--- src/rtl/load_store_unit.sv ---
// Load/store unit between an RV32I core and a word-addressed data memory with combinational reads.
// Latency accept-to-done: fault 1, load/SW 2, SB/SH 3 cycles. ready is high only in IDLE; requests arriving while busy are dropped.
module load_store_unit #(
    parameter int ADDR_WIDTH = 8
) (
    input  logic                  clk,
    input  logic                  rst,
    input  logic                  req,
    input  logic                  we,
    input  logic [2:0]            funct3,
    input  logic [31:0]           addr,
    input  logic [31:0]           wdata,
    output logic                  ready,
    output logic                  done,
    output logic                  err,
    output logic [31:0]           rdata,
    output logic                  mem_read_en,
    output logic                  mem_write_en,
    output logic [ADDR_WIDTH-1:0] mem_addr,
    output logic [31:0]           mem_write_data,
    input  logic [31:0]           mem_read_data
);
    typedef enum logic [1:0] {IDLE, LOAD, RMW_READ, STORE} state_t;

    state_t                r_state;
    state_t                w_next;
    logic [ADDR_WIDTH+1:0] r_addr;
    logic [2:0]            r_funct3;
    logic [15:0]           r_wdata;
    logic [31:0]           r_merge;
    logic [31:0]           r_rdata;
    logic                  r_done;
    logic                  r_err;
    logic                  w_accept;
    logic                  w_bad_code;
    logic                  w_misalign;
    logic                  w_fault;
    logic [7:0]            w_byte;
    logic [15:0]           w_half;
    logic [31:0]           w_merge;
    logic [31:0]           w_load;
    logic                  w_unused;

    // Address bits above the memory size wrap away.
    assign w_unused   = &{1'b0, addr[31:ADDR_WIDTH+2]};
    assign w_accept   = req && (r_state == IDLE);
    assign w_bad_code = we ? (funct3[2] || (funct3[1:0] == 2'b11))
                           : ((funct3[1:0] == 2'b11) || (funct3[2:1] == 2'b11));
    assign w_misalign = ((funct3[1:0] == 2'b01) && addr[0]) ||
                        ((funct3[1:0] == 2'b10) && (addr[1:0] != 2'b00));
    assign w_fault    = w_bad_code || w_misalign;

    always_ff @(posedge clk) begin
        if (rst) begin
            r_state <= IDLE;
        end else begin
            r_state <= w_next;
        end
    end

    always_comb begin
        w_next = r_state;
        case (r_state)
            IDLE: begin
                if (w_accept && !w_fault) begin
                    if (!we)                          w_next = LOAD;
                    else if (funct3[1:0] == 2'b10)    w_next = STORE;
                    else                              w_next = RMW_READ;
                end
            end
            LOAD:     w_next = IDLE;
            RMW_READ: w_next = STORE;
            STORE:    w_next = IDLE;
            default:  w_next = IDLE;
        endcase
    end

    always_comb begin
        ready        = 1'b0;
        mem_read_en  = 1'b0;
        mem_write_en = 1'b0;
        case (r_state)
            IDLE:           ready        = 1'b1;
            LOAD, RMW_READ: mem_read_en  = 1'b1;
            STORE:          mem_write_en = !rst;
            default:        ready        = 1'b0;
        endcase
    end

    assign w_byte = mem_read_data[{r_addr[1:0], 3'b000} +: 8];
    assign w_half = mem_read_data[{r_addr[1], 4'b0000} +: 16];

    always_comb begin
        case (r_funct3)
            3'b000:  w_load = {{24{w_byte[7]}}, w_byte};
            3'b001:  w_load = {{16{w_half[15]}}, w_half};
            3'b100:  w_load = {24'h0, w_byte};
            3'b101:  w_load = {16'h0, w_half};
            default: w_load = mem_read_data;
        endcase
    end

    always_comb begin
        w_merge = mem_read_data;
        if (r_funct3[0]) w_merge[{r_addr[1], 4'b0000} +: 16] = r_wdata;
        else             w_merge[{r_addr[1:0], 3'b000} +: 8] = r_wdata[7:0];
    end

    always_ff @(posedge clk) begin
        if (rst) begin
            r_addr   <= '0;
            r_funct3 <= 3'b000;
            r_wdata  <= 16'h0;
            r_merge  <= 32'h0;
            r_rdata  <= 32'h0;
            r_done   <= 1'b0;
            r_err    <= 1'b0;
        end else begin
            r_done <= (w_accept && w_fault) || (r_state == LOAD) || (r_state == STORE);
            r_err  <= w_accept && w_fault;
            if (w_accept) begin
                r_addr   <= addr[ADDR_WIDTH+1:0];
                r_funct3 <= funct3;
                r_wdata  <= wdata[15:0];
            end
            // SW writes the store word straight from here; SB/SH overwrite it with the merged word.
            if (w_accept && we)        r_merge <= wdata;
            if (r_state == RMW_READ)   r_merge <= w_merge;
            if (r_state == LOAD)       r_rdata <= w_load;
        end
    end

    assign done           = r_done;
    assign err            = r_err;
    assign rdata          = r_rdata;
    assign mem_addr       = r_addr[ADDR_WIDTH+1:2];
    assign mem_write_data = r_merge;
endmodule

--- config.mk ---
export PLATFORM = asap7
export DESIGN_NAME = load_store_unit
export DESIGN_NICKNAME = d
export VERILOG_FILES = /design/src/rtl/load_store_unit.sv
export SDC_FILE = /design/constraint.sdc
export NUM_CORES = 1
export LEC_CHECK = 0
export BUFFER_PORTS_ARGS = -buffer_cell BUFx2_ASAP7_75t_R
export CAP_MARGIN = 40
export CORE_AREA = 1 1 13.3 13.5
export CORNER = BC
export DETAILED_ROUTE_END_ITERATION = 10
export DIE_AREA = 0 0 14.3 14.5
export GPL_TIMING_DRIVEN = 1
export PLACE_DENSITY_LB_ADDON = 0.05
export SYNTH_ARGS = -nofsm -noshare
export SYNTH_HDL_FRONTEND = slang
export SYNTH_SLANG_ARGS = --single-unit
--- constraint.sdc ---
# times in ps, capacitances in fF
create_clock -name clk -period 430 [get_ports clk]
set_input_delay 43 -clock clk [delete_from_list [all_inputs] [get_ports clk]]
set_output_delay 43 -clock clk [all_outputs]
set_load 2 [all_outputs]
### Word level (Yosys, flattened, before mapping)

Index checks and enable logic that the tools add are counted.

| word-level totals | value |
|---|---|
| flip-flop bits (word level) | 97 |
| bits of input ports | 103 |
| output and inout bits | 77 |
| logic and storage cells | 61 |

| cells by class | value |
|---|---|
| add/sub/neg operators | 2 |
| equal/unequal tests | 11 |
| shift-type cells | 6 |
| muxes and demuxes | 14 |
| reduce and logical (&&, ||, !) cells | 20 |

Operators with widths:

| operator | number |
|---|---|
| $pmux 32 s4 | 1 |
| $mux 32 | 3 |
| $bwmux 32 | 2 |
| $shift 16x7->32 const A | 1 |
| $shift 8x7->32 const A | 1 |
| $shiftx 16x7->32 | 1 |
| $shiftx 32x6->16 | 1 |
| $shiftx 32x6->8 | 1 |
| $shiftx 8x7->32 | 1 |
| $neg 5->7 | 2 |
| $eq 2x2->1 const B | 5 |
| $eq 3x3->1 const B | 2 |
| $logic_and 1x1->1 | 6 |
| $logic_or 1x1->1 | 6 |
| $pmux 2 s3 | 1 |
| $mux 1 | 5 |
| $eq 2x1->1 const B | 2 |
| $mux 2 | 2 |
| $reduce_bool 2->1 | 2 |
| $reduce_or 2->1 | 2 |
| $eq 3x1->1 const B | 1 |
| $logic_not 3->1 | 1 |
| $logic_not 1->1 | 2 |
| $logic_not 2->1 | 1 |
| $ne 2x1->1 const B | 1 |

### Logic depth before layout (Yosys ltp)

Gate-level depths: netlist (run 1).

| depth | value |
|---|---|
| word-level depth | 8 |
| depth in mapped cells | 7 |
| gate-level depth less buffers | 5 |

### Worst setup path before layout (run 1)

Ideal clock, no wire load.

| timing path | value |
|---|---|
| path type | register -> register |
| start point | register r_state[0] |
| end point | register r_rdata[20], in the netlist rdata[20] |
| library setup time | 15.0 ps |
| arrival time | 170.3 ps |
| data required time | 415.0 ps |
| setup slack | 244.6 ps |
| stages on the path, launching flop included | 8 |
| path buffers | 2 |
| period minus slack after synthesis | 185.4 ps |
| cells stage by stage | DFFHQNx1 INVx1 BUFx3 AND2x2 BUFx2 OA21x2 OA21x2 OA21x2 |

| between the ends | value |
|---|---|
| word-level cells in the longest chain between the ends | 1 |

Ends and longest elaborated chain:

| what | RTL line | source |
|---|---|---|
| start, declared | 25 | `state_t r_state;` |
| start signal, assigned | 57 | `r_state <= w_next;` |
| $eq 2x1->1 | 129 | `if (r_state == LOAD) r_rdata <= w_load;` |
| end signal, assigned | 129 |  |
| end, declared | 31 | `logic [31:0] r_rdata;` |

No other way between the ends.
A chain may end at the register's enable or synchronous reset.

### Worst setup path after layout (run 1)

| timing path | value |
|---|---|
| start point | register r_state[1] |
| end point | output mem_read_en |

| between the ends | value |
|---|---|
| word-level cells in the longest chain between the ends | 3 |
| elaborated cells on any way between the ends | 4 |
| those cells by class | 2 x eq/ne; 1 x mux; 1 x reduce/logical |

Ends and longest elaborated chain:

| what | RTL line | source |
|---|---|---|
| $eq 2x1->1 / $eq 2x2->1 (equally long branches) | 82 | `case (r_state)` |
| $reduce_or 2->1 * | 82 |  |
| $mux 1 * | 82 |  |
| end, declared | 17 | `output logic mem_read_en,` |

Every way passes the cells marked *; elsewhere a longest branch is shown, timed or not.

==> results.py, run 1 <==
metrics = {
    "synth": {
        "synth.most_common_cell": "DFFHQNx1_ASAP7_75t_R",
        "synthCells": 721,
        "synth.ff_latch_count": 97,
        "mappedNetlistArea_sq_um": 85.2,
        "yosys_most_used_dff": "DFFHQNx1_ASAP7_75t_R",
        "avg_cell_area_syn_sq_um": 0.118,
        "cell_taking_the_most_area_after_synthesis": "DFFHQNx1_ASAP7_75t_R",
        "yosys-top-cells-area": "DFFHQNx1_ASAP7_75t_R, OA211x2_ASAP7_75t_R, OA21x2_ASAP7_75t_R",
        "post_synth_num_cell_types": 27,
        "async_flop_share_pct": 0,
        "synth_top_cells_by_count": "DFFHQNx1_ASAP7_75t_R, INVx1_ASAP7_75t_R, OA21x2_ASAP7_75t_R",
        "synth_top_area_share_pct": 33.2,
        "seq_area_frac_synth_pct": 33.2,
        "synthesis.nets": 824,
        "yosysWarnings": 1,
    },
    "placed_design": {
        "placement.io_buffers": 157,
        "placed_cells_incl_taps": 915,
        "placed_area_sq_um": 95.3,
        "finalWeightedCongestion": 0.578,
        "dp_hpwl_microns": 1600,
    },
    "clock_network": {
        "number_of_clock_sinks_seen_by_cts": 97,
        "cts-root-buf": "BUFx4_ASAP7_75t_R",
        "clk_transition_reported_paths_ps": 22,
        "postCtsSetupRepairBufs": 0,
        "numCtsBuffers": 9,
        "count_of_hold_fix_buffers_inserted_at_cts": 0,
        "clock_tree.htree_level_count": 3,
        "clock_path_buffers": 2,
        "cts.repair.resized": 0,
        "clock_tree_from_tritoncts": "done",
        "worstSkewPairLatency_ps": 49,
    },
    "die": {
        "fp.dieH_microns": 14.5,
        "fp.dieArea_sq_um": 207,
        "design.core.area_sq_um": 152,
        "start_util_pct": 56.0,
        "fp-row-count": 46,
        "boundaryPins": 180,
        "die_x_microns": 14.3,
    },
    "cells_and_area": {
        "nets": 937,
        "ff_latch_area_sq_um": 28.3,
        "antenna_cells_inserted": 0,
        "multiInputGateArea_sq_um": 47.5,
        "fill_cells": 865,
        "syn_to_final_growth_pct": 14.4,
        "stdcell_area_sq_um": 97.5,
        "drive_above_1_share_pct": 45.6,
        "fin_cells": 931,
    },
    "routing": {
        "drt_wl_total_microns": 2160,
        "wl_m3_microns": 1050,
        "route.vias.total": 7190,
        "wl_per_cell_microns": 2.32,
        "first_iteration_detailed_routing_drc_count": 200,
        "ant_nets": 0,
        "routedLengthm2_microns": 786,
        "m4_length_microns": 227,
        "first_pass_iteration_count_of_the_detailed_router": 4,
        "remaining_drc_errors": 0,
        "avgViaCountPerCell": 7.72,
    },
    "global_route": {
        "total_routing_usage_reported_by_global_routing_pct": 12.4,
        "total_global_routing_overflow": 0,
        "first_global_vias": 6503,
        "global_route_wire_length_before_repair_microns": 3300,
        "grt_max_degree": 40,
    },
    "sta": {
        "timing.setup.tns_ps": 0,
        "fmax_mhz": 2920,
        "period_minus_slack_ps": 343,
        "setup-violations-final": 0,
        "grt_setup_unrepaired": "false",
        "clock_skew_ps": 3.20,
        "max_slew_margin_pct": 51.1,
        "tightest_slew_ps": 157,
        "final.period_utilization_pct": 79.7,
        "final_hold_viol_count": 0,
        "finalMaxSlewViolations": 0,
    },
    "setup_path": {
        "arrival_time_worst_endpoint_ps": 300,
        "critical_path.cell_chain": "INVx2 > NAND2x1 > NAND2x1 > BUFx2",
        "timing.critical_path.to": "mem_read_en",
        "crit_slowest_cell": "NAND2x1_ASAP7_75t_R",
        "critical-path-top-cell-by-count": "NAND2x1_ASAP7_75t_R",
        "rrSetupSlack_ps": 134,
        "reg2regPathDepth": 6,
        "critical_path_class": "flop to output pin",
        "cp.required_ps": 387,
        "r2r-end": "rdata[16]",
        "path_max_fanout": 25,
        "slowest_delay_ps": 85,
        "critPathCaptureType": "output pin",
        "startpoint_type": "flop",
        "timing.critical_path.from": "r_state[1]",
        "rr_startpoint": "r_state[0]",
    },
    "status": {
        "outcome": "completed",
    },
    "worst_hold_path": {
        "worst_min_delay_path_startpoint": "wdata[8]",
        "hp_class": "input port to flop",
    },
    "power": {
        "net-switching-power_mw": 0.297,
        "combinationalPowerShare_pct": 31.4,
        "internal_power_mw": 0.643,
        "power_per_cell_area_mw_per_mm2": 9640,
        "fin_total_pwr_mw": 0.940,
        "power.share.switching_pct": 31.5,
        "clock_power_share_pct": 25.6,
        "leakage_nw": 60.4,
        "portion_of_total_power_attributed_to_sequential_cells_pct": 43.0,
        "peak_supply_drop_v": 0.00288,
    },
    "job": {
        "cap_violations": 0,
    },
}
metal layers:
metal	global-route usage, %	vias up	part of all wire, %
M7	0	-	0
M3	24.7	556	49
M4	3.38	104	11
M2	28.3	3818	36
M6	0	0	0
M1	-	2712	-
M5	4.23	0	4.4
critical path, delay by kind of cell (launching register included):
family        cells  cell delay [ps]
simple gates      2               96
buf+inv           2               63
flops             1               77
registers in the layout, summed over array words and instances (netlist names):
name,count
mem_write_data,32
rdata,32
r_wdata,16
r_addr,10
r_funct3,3
r_state,2
done,1
err,1
area by class of cell:
cell class	instances	area share, %
clock inverters	1	0.120
flip-flops and latches	97	29.0
repair buffers	169	12.9
multi-input cells	459	48.7
well taps	92	2.75
clock buffers	15	2.11
inverters	98	4.44
worst min-delay path by stage:
stage | end | slack [ps] | depth (start not counted)
after floorplan | mem_write_data[10] | 41 | 1
after global placement | mem_write_data[12] | 42 | 1
after detailed placement | mem_write_data[11] | 42 | 1
after CTS | mem_write_data[11] | 10 | 3
after global routing | r_addr[6] | 8 | 2
final | mem_write_data[8] | 11 | 3
layout by cell type (no fill, tap or decap):
master | synthesis | routed
INVx1_ASAP7_75t_R | 95 | 95
BUFx4_ASAP7_75t_R | 0 | 9
AOI221x1_ASAP7_75t_R | 10 | 10
OR4x1_ASAP7_75t_R | 1 | 1
NAND2x2_ASAP7_75t_R | 1 | 1
NAND2x1_ASAP7_75t_R | 47 | 47
NAND3x1_ASAP7_75t_R | 1 | 1
OR2x6_ASAP7_75t_R | 1 | 1
INVx6_ASAP7_75t_R | 0 | 1
DFFHQNx1_ASAP7_75t_R | 97 | 97
BUFx12_ASAP7_75t_R | 0 | 1
AO32x1_ASAP7_75t_R | 29 | 29
AO221x1_ASAP7_75t_R | 4 | 4
OA211x2_ASAP7_75t_R | 67 | 67
AO21x2_ASAP7_75t_R | 1 | 1
OR2x2_ASAP7_75t_R | 8 | 8
AND3x1_ASAP7_75t_R | 2 | 2
OAI21x1_ASAP7_75t_R | 21 | 21
OR3x1_ASAP7_75t_R | 27 | 27
INVx2_ASAP7_75t_R | 3 | 3
AND2x2_ASAP7_75t_R | 41 | 41
BUFx6f_ASAP7_75t_R | 2 | 1
AND2x4_ASAP7_75t_R | 1 | 1
AO21x1_ASAP7_75t_R | 56 | 56
AOI211x1_ASAP7_75t_R | 1 | 1
BUFx2_ASAP7_75t_R | 58 | 157
OA21x2_ASAP7_75t_R | 75 | 75
BUFx4f_ASAP7_75t_R | 0 | 4
BUFx24_ASAP7_75t_R | 0 | 1
NOR2x1_ASAP7_75t_R | 30 | 30
AOI21x1_ASAP7_75t_R | 35 | 35
BUFx3_ASAP7_75t_R | 7 | 11
power by group through the flow:
stage	Clock (mW)	Sequential (mW)	Combinational (mW)
global route	0.252	0.405	0.307
floorplan	0	0.414	0.233
finish	0.241	0.404	0.295
detailed placement	0	0.417	0.293
global placement	0	0.417	0.289
CTS	0.242	0.404	0.294
logic make-up after synthesis:
kind of cell           Yosys count  synth area share, %
AOI/OAI and AO/OA              299                 38.9
buffers and inverters          165                 11.1
and+or+nand+nor                160                 16.8
DFF                             97                 33.2
stage by stage:
step / setup slack (ps) / hold WS (ps) / util (%)
2_1_floorplan: 245 / 40.7 / -
3_3_place_gp: 145 / 42.4 / 62.5
3_5_place_dp: 140 / 41.9 / 62.6
4_1_cts: 94.8 / 9.85 / 64.0
5_1_grt: 78.4 / 7.91 / 64.0
6_report: 87.1 / 11.2 / 64.0
No activity file was read; power rests on OpenSTA's default activity.
==> inputs of run 2 (changes only) <==
--- a/config.mk
+++ b/config.mk
@@ -7,10 +7,10 @@
 export LEC_CHECK = 0
 export BUFFER_PORTS_ARGS = -buffer_cell BUFx2_ASAP7_75t_R
 export CAP_MARGIN = 40
-export CORE_AREA = 1 1 13.3 13.5
+export CORE_AREA = 1 1 14.3 14.5
 export CORNER = BC
 export DETAILED_ROUTE_END_ITERATION = 10
-export DIE_AREA = 0 0 14.3 14.5
+export DIE_AREA = 0 0 15.3 15.5
 export GPL_TIMING_DRIVEN = 1
 export PLACE_DENSITY_LB_ADDON = 0.05
 export SYNTH_ARGS = -nofsm -noshare
==> constraint.sdc (replaced) <==
# times in ps, capacitances in fF
create_clock -name clk -period 290 [get_ports clk]
set_input_delay 29 -clock clk [delete_from_list [all_inputs] [get_ports clk]]
set_output_delay 29 -clock clk [all_outputs]
set_load 2 [all_outputs]
==> results.py, run 2 (synthesis results as in run 1) <==
metrics = {
    "die": {
        "fp-row-count": 49,
        "start_util_pct": 48.7,
        "die_x_microns": 15.3,
        "boundaryPins": 180,
        "fp.dieArea_sq_um": 237,
        "fp.dieH_microns": 15.5,
        "design.core.area_sq_um": 175,
    },
    "routing": {
        "avgViaCountPerCell": 7.44,
        "first_pass_iteration_count_of_the_detailed_router": 4,
        "route.vias.total": 7234,
        "remaining_drc_errors": 0,
        "first_iteration_detailed_routing_drc_count": 175,
        "ant_nets": 0,
        "wl_per_cell_microns": 2.30,
        "drt_wl_total_microns": 2230,
    },
    "sta": {
        "period_minus_slack_ps": 238,
        "timing.setup.tns_ps": 0,
        "worst_slack_ps": 51.8,
        "tightest_slew_ps": 130,
        "setup-violations-final": 0,
        "final.period_utilization_pct": 82.2,
        "clock_skew_ps": 4.24,
        "grt_setup_unrepaired": "false",
        "fmax_mhz": 4200,
        "final_hold_viol_count": 0,
        "max_slew_margin_pct": 59.5,
        "finalMaxSlewViolations": 0,
    },
    "setup_path": {
        "critPathCaptureType": "output pin",
        "reg2regPathDepth": 6,
        "startpoint_type": "flop",
        "cp.required_ps": 261,
        "r2r-end": "rdata[3]",
        "timing.critical_path.to": "mem_read_en",
        "arrival_time_worst_endpoint_ps": 209,
        "path_max_fanout": 19,
        "timing.critical_path.from": "r_state[1]",
        "rr_startpoint": "r_funct3[0]",
        "critical_path_class": "flop to output pin",
        "rrSetupSlack_ps": 54,
    },
    "clock_network": {
        "number_of_clock_sinks_seen_by_cts": 97,
        "clock_tree_from_tritoncts": "done",
        "clock_tree.htree_level_count": 3,
        "numCtsBuffers": 9,
        "clock_path_buffers": 2,
        "postCtsSetupRepairBufs": 0,
        "cts-root-buf": "BUFx4_ASAP7_75t_R",
        "clk_transition_reported_paths_ps": 23,
        "worstSkewPairLatency_ps": 51,
    },
    "cells_and_area": {
        "nets": 972,
        "finalCoreUtilization_pct": 57.2,
        "ff_latch_area_sq_um": 28.3,
        "drive_above_1_share_pct": 47.8,
        "fill_cells": 1041,
        "multiInputGateArea_sq_um": 47.5,
        "antenna_cells_inserted": 0,
        "mostFrequentLayoutCells": "BUFx2_ASAP7_75t_R, DFFHQNx1_ASAP7_75t_R, INVx1_ASAP7_75t_R",
        "syn_to_final_growth_pct": 17.5,
        "final_common_cell": "BUFx2_ASAP7_75t_R",
    },
    "global_route": {
        "first_global_vias": 6632,
        "total_global_routing_overflow": 0,
        "grt_max_degree": 31,
        "total_routing_usage_reported_by_global_routing_pct": 11.3,
        "global_route_wire_length_before_repair_microns": 3410,
    },
    "power": {
        "power_per_cell_area_mw_per_mm2": 13900,
        "leakage_nw": 62.1,
        "peak_supply_drop_v": 0.00436,
        "fin_total_pwr_mw": 1.39,
    },
    "status": {
        "outcome": "completed",
    },
    "placed_design": {
        "dp_hpwl_microns": 1680,
        "placement.io_buffers": 157,
        "placement.setup.worst_slack_ps": 62.2,
        "finalWeightedCongestion": 0.580,
    },
    "worst_hold_path": {
        "hp_class": "input port to flop",
    },
    "job": {
        "cap_violations": 0,
    },
}
==> run 2: changes by cell type in the layout (fill, tap and decap cells not counted), sizes merged <==
cell / delta
INV: +1
BUF: +34
==> run 2: layout make-up <==
| type | instances | share of cell area [%] |
|---|---|---|
| multi-input combinational | 459 | 47.4 |
| sequential | 97 | 28.2 |
| timing repair buffer | 204 | 15.1 |
| inverter | 98 | 4.32 |
| tap | 98 | 2.85 |
| clock buffer | 14 | 1.85 |
| clock inverter | 2 | 0.175 |
==> run 2: routing by layer <==
metal / wire length [microns] / share of wire [%] / up-vias / GRT usage [%]
M1: - / - / 2782 / -
M2: 871 / 39 / 3843 / 26.6
M3: 1040 / 46 / 503 / 21.7
M4: 214 / 9.6 / 106 / 3.13
M5: 111 / 5.0 / 0 / 3.93
M6: 0 / 0 / 0 / 0
M7: 0 / 0 / - / 0
==> run 2: where the power goes <==
part	internal, mW	switching (mW)	total [mW]
clock	0.165	0.177	0.342
sequential	0.567	0.0339	0.600
combinational	0.214	0.231	0.446
==> run 2: per-stage QoR <==
step                      instance area [sq um]  instances  hold slack (ps)
after detailed placement                   96.1        929             42.3
after global placement                     96.1        929             42.3
after CTS                                   100        972            0.519
after global routing                        100        972            0.199
final                                       100        972            0.846
after floorplan                            85.2        721             36.7
==> run 2: worst min path at each step <==
stage,from,to,cells after the start
6_report,funct3[0],r_funct3[0],2
5_1_grt,funct3[0],r_funct3[0],2
4_1_cts,funct3[0],r_funct3[0],2
3_5_place_dp,rdata[7],rdata[7],1
3_3_place_gp,mem_write_data[9],mem_write_data[9],1
2_1_floorplan,wdata[10],mem_write_data[10],2
==> run 2: what timing repair did <==
item	CTS	global route
hold buffers	27	0
resized for setup	0	0
endpoints found under the hold margin	35	0
==> run 2: worst max-delay path, cell delays in order (launching register included) <==
cell and delay [ps]:
DFFHQNx1_ASAP7_75t_R 49, INVx2_ASAP7_75t_R 31, NAND2x1_ASAP7_75t_R 13, BUFx3_ASAP7_75t_R 29
NAND2x1_ASAP7_75t_R 14, BUFx2_ASAP7_75t_R 17
==> inputs of run 3 (changes only) <==
==> constraint.sdc (replaced) <==
# times in ps, capacitances in fF
create_clock -name clk -period 200 [get_ports clk]
set_input_delay 20 -clock clk [delete_from_list [all_inputs] [get_ports clk]]
set_output_delay 20 -clock clk [all_outputs]
set_load 2 [all_outputs]
==> results.py, run 3 (synthesis results as in run 1) <==
metrics = {
    "status": {
        "outcome": "completed",
    },
    "setup_path": {
        "slowest_delay_ps": 48,
        "rr_startpoint": "r_addr[1]",
        "rrSetupSlack_ps": 5,
        "startpoint_type": "flop",
        "reg2regPathDepth": 6,
        "cp.required_ps": 180,
        "critPathCaptureType": "output pin",
        "crit_slowest_cell": "DFFHQNx1_ASAP7_75t_R",
        "critical_path_class": "flop to output pin",
        "cp_top_family": "buffers and inverters",
        "arrival_time_worst_endpoint_ps": 176,
        "path_max_fanout": 11,
        "r2r-end": "rdata[29]",
        "worst-path-buf-inv": 3,
        "critical_path.cell_chain": "INVx2 > NAND2x1 > BUFx6f > NAND2x1 > BUFx2",
        "critical-path-top-cell-by-count": "NAND2x1_ASAP7_75t_R",
    },
    "power": {
        "leakage_nw": 68.2,
        "clock_power_share_pct": 24.1,
        "peak_supply_drop_v": 0.00508,
        "net-switching-power_mw": 0.659,
        "internal_power_mw": 1.41,
        "combinationalPowerShare_pct": 33.8,
        "portion_of_total_power_attributed_to_sequential_cells_pct": 42.1,
        "fin_total_pwr_mw": 2.07,
        "power_per_cell_area_mw_per_mm2": 19300,
        "power.share.switching_pct": 31.8,
    },
    "cells_and_area": {
        "fill_cells": 990,
        "final_common_cell": "BUFx2_ASAP7_75t_R",
        "syn_to_final_growth_pct": 25.9,
        "multiInputGateArea_sq_um": 47.6,
        "ff_latch_area_sq_um": 28.3,
        "nets": 1056,
        "drive_above_1_share_pct": 52.8,
        "stdcell_area_sq_um": 107,
        "fin_cells": 1056,
        "mostFrequentLayoutCells": "BUFx2_ASAP7_75t_R, DFFHQNx1_ASAP7_75t_R, INVx1_ASAP7_75t_R",
        "antenna_cells_inserted": 0,
    },
    "clock_network": {
        "clock_tree.htree_level_count": 3,
        "clock_path_buffers": 2,
        "cts-root-buf": "BUFx4_ASAP7_75t_R",
        "clk_transition_reported_paths_ps": 21,
        "worstSkewPairLatency_ps": 51,
        "numCtsBuffers": 9,
        "number_of_clock_sinks_seen_by_cts": 97,
        "clock_tree_from_tritoncts": "done",
    },
    "placed_design": {
        "dp_hpwl_microns": 1700,
        "placed_cells_incl_taps": 941,
        "finalWeightedCongestion": 0.584,
        "placement.io_buffers": 157,
        "placed_area_sq_um": 97.6,
    },
    "sta": {
        "fmax_mhz": 5100,
        "max_slew_margin_pct": 71.3,
        "tightest_slew_ps": 91.8,
        "final.period_utilization_pct": 98.0,
        "setup-violations-final": 0,
        "finalMaxSlewViolations": 0,
        "clock_skew_ps": 3.36,
        "period_minus_slack_ps": 196,
        "grt_setup_unrepaired": "true",
        "final_hold_viol_count": 0,
        "hold_ws_ps": 1.76,
    },
    "worst_hold_path": {
        "worstHoldPathCells": 4,
        "hp_class": "input port to flop",
        "hold_path_end": "mem_write_data[14]",
        "worst_min_delay_path_startpoint": "wdata[14]",
    },
    "routing": {
        "first_pass_iteration_count_of_the_detailed_router": 4,
        "remaining_drc_errors": 0,
        "first_iteration_detailed_routing_drc_count": 162,
        "avgViaCountPerCell": 7.20,
        "drt_wl_total_microns": 2330,
        "ant_nets": 0,
        "wl_per_cell_microns": 2.21,
        "route.vias.total": 7600,
    },
    "job": {
        "cap_violations": 0,
    },
    "global_route": {
        "first_global_vias": 7030,
        "grt_max_degree": 61,
        "total_global_routing_overflow": 0,
        "global_route_wire_length_before_repair_microns": 3580,
        "total_routing_usage_reported_by_global_routing_pct": 11.9,
    },
    "die": {
        "start_util_pct": 48.7,
        "fp-row-count": 49,
        "fp.dieH_microns": 15.5,
        "fp.dieArea_sq_um": 237,
        "design.core.area_sq_um": 175,
        "die_x_microns": 15.3,
        "boundaryPins": 180,
    },
}
==> run 3: what timing repair did <==
item / in CTS / in global routing
gates resized for setup: 13 / 3
endpoints found under the hold margin: 78 / 10
setup buffers: 2 / 4
cloned: 1 / 0
hold buffers: 83 / 10
setup endpoints to repair: 2 / 14
pin swaps: 0 / 0
==> run 3: through the flow <==
| step | setup TNS, ps | setup slack [ps] | util (%) |
|---|---|---|---|
| 2_1_floorplan | 0 | 14.6 | - |
| 3_3_place_gp | 0 | 9.92 | 55.8 |
| 3_5_place_dp | 0 | 8.86 | 55.8 |
| 4_1_cts | 0 | 1.42 | 60.6 |
| 5_1_grt | -5.30 | -3.76 | 61.3 |
| 6_report | 0 | 3.97 | 61.3 |
==> run 3: worst max path at each step <==
stage,from,end,slack [ps],cells past startpoint
after detailed placement,r_addr[1],rdata[31],9,6
after global routing,r_state[0],mem_read_en,-4,5
after CTS,r_state[1],mem_write_en,1,4
after floorplan,r_state[0],rdata[20],15,7
final,r_state[0],mem_read_en,4,5
after global placement,r_addr[1],rdata[20],10,6
==> run 3: final cells by class <==
class / instances / share of cell area [%]
Sequential cell: 97 / 26.4
Tap cell: 98 / 2.66
Inverter: 98 / 4.06
Clock inverter: 2 / 0.163
Timing Repair Buffer: 288 / 20.6
Clock buffer: 14 / 1.73
Multi-Input combinational cell: 459 / 44.4
==> run 3: per-layer routing <==
metal  wire length (microns)  GRT usage [%]  vias up  part of all wire, %
M4                       199           2.72      105                  8.5
M1                         -              -     2950                    -
M3                      1100           23.2      467                   47
M6                         0              0        0                    0
M7                         0              0        -                    0
M2                       922           28.1     4078                   40
M5                       104           4.02        0                  4.5
==> run 3: power by group through the flow <==
stage	Clock [mW]	Sequential (mW)	Combinational [mW]
2_1_floorplan	0	0.889	0.502
3_3_place_gp	0	0.899	0.643
3_5_place_dp	0	0.900	0.647
4_1_cts	0.503	0.872	0.689
5_1_grt	0.520	0.875	0.728
6_report	0.499	0.872	0.700
==> run 3: worst reg2reg max path, delay by kind of cell, from the launching register on <==
kind	cells	stage delay, ps
AO/OA/AOI/OAI	3	75
buffers and inverters	1	21
flip-flops	1	49
AND/OR/NAND/NOR	2	44
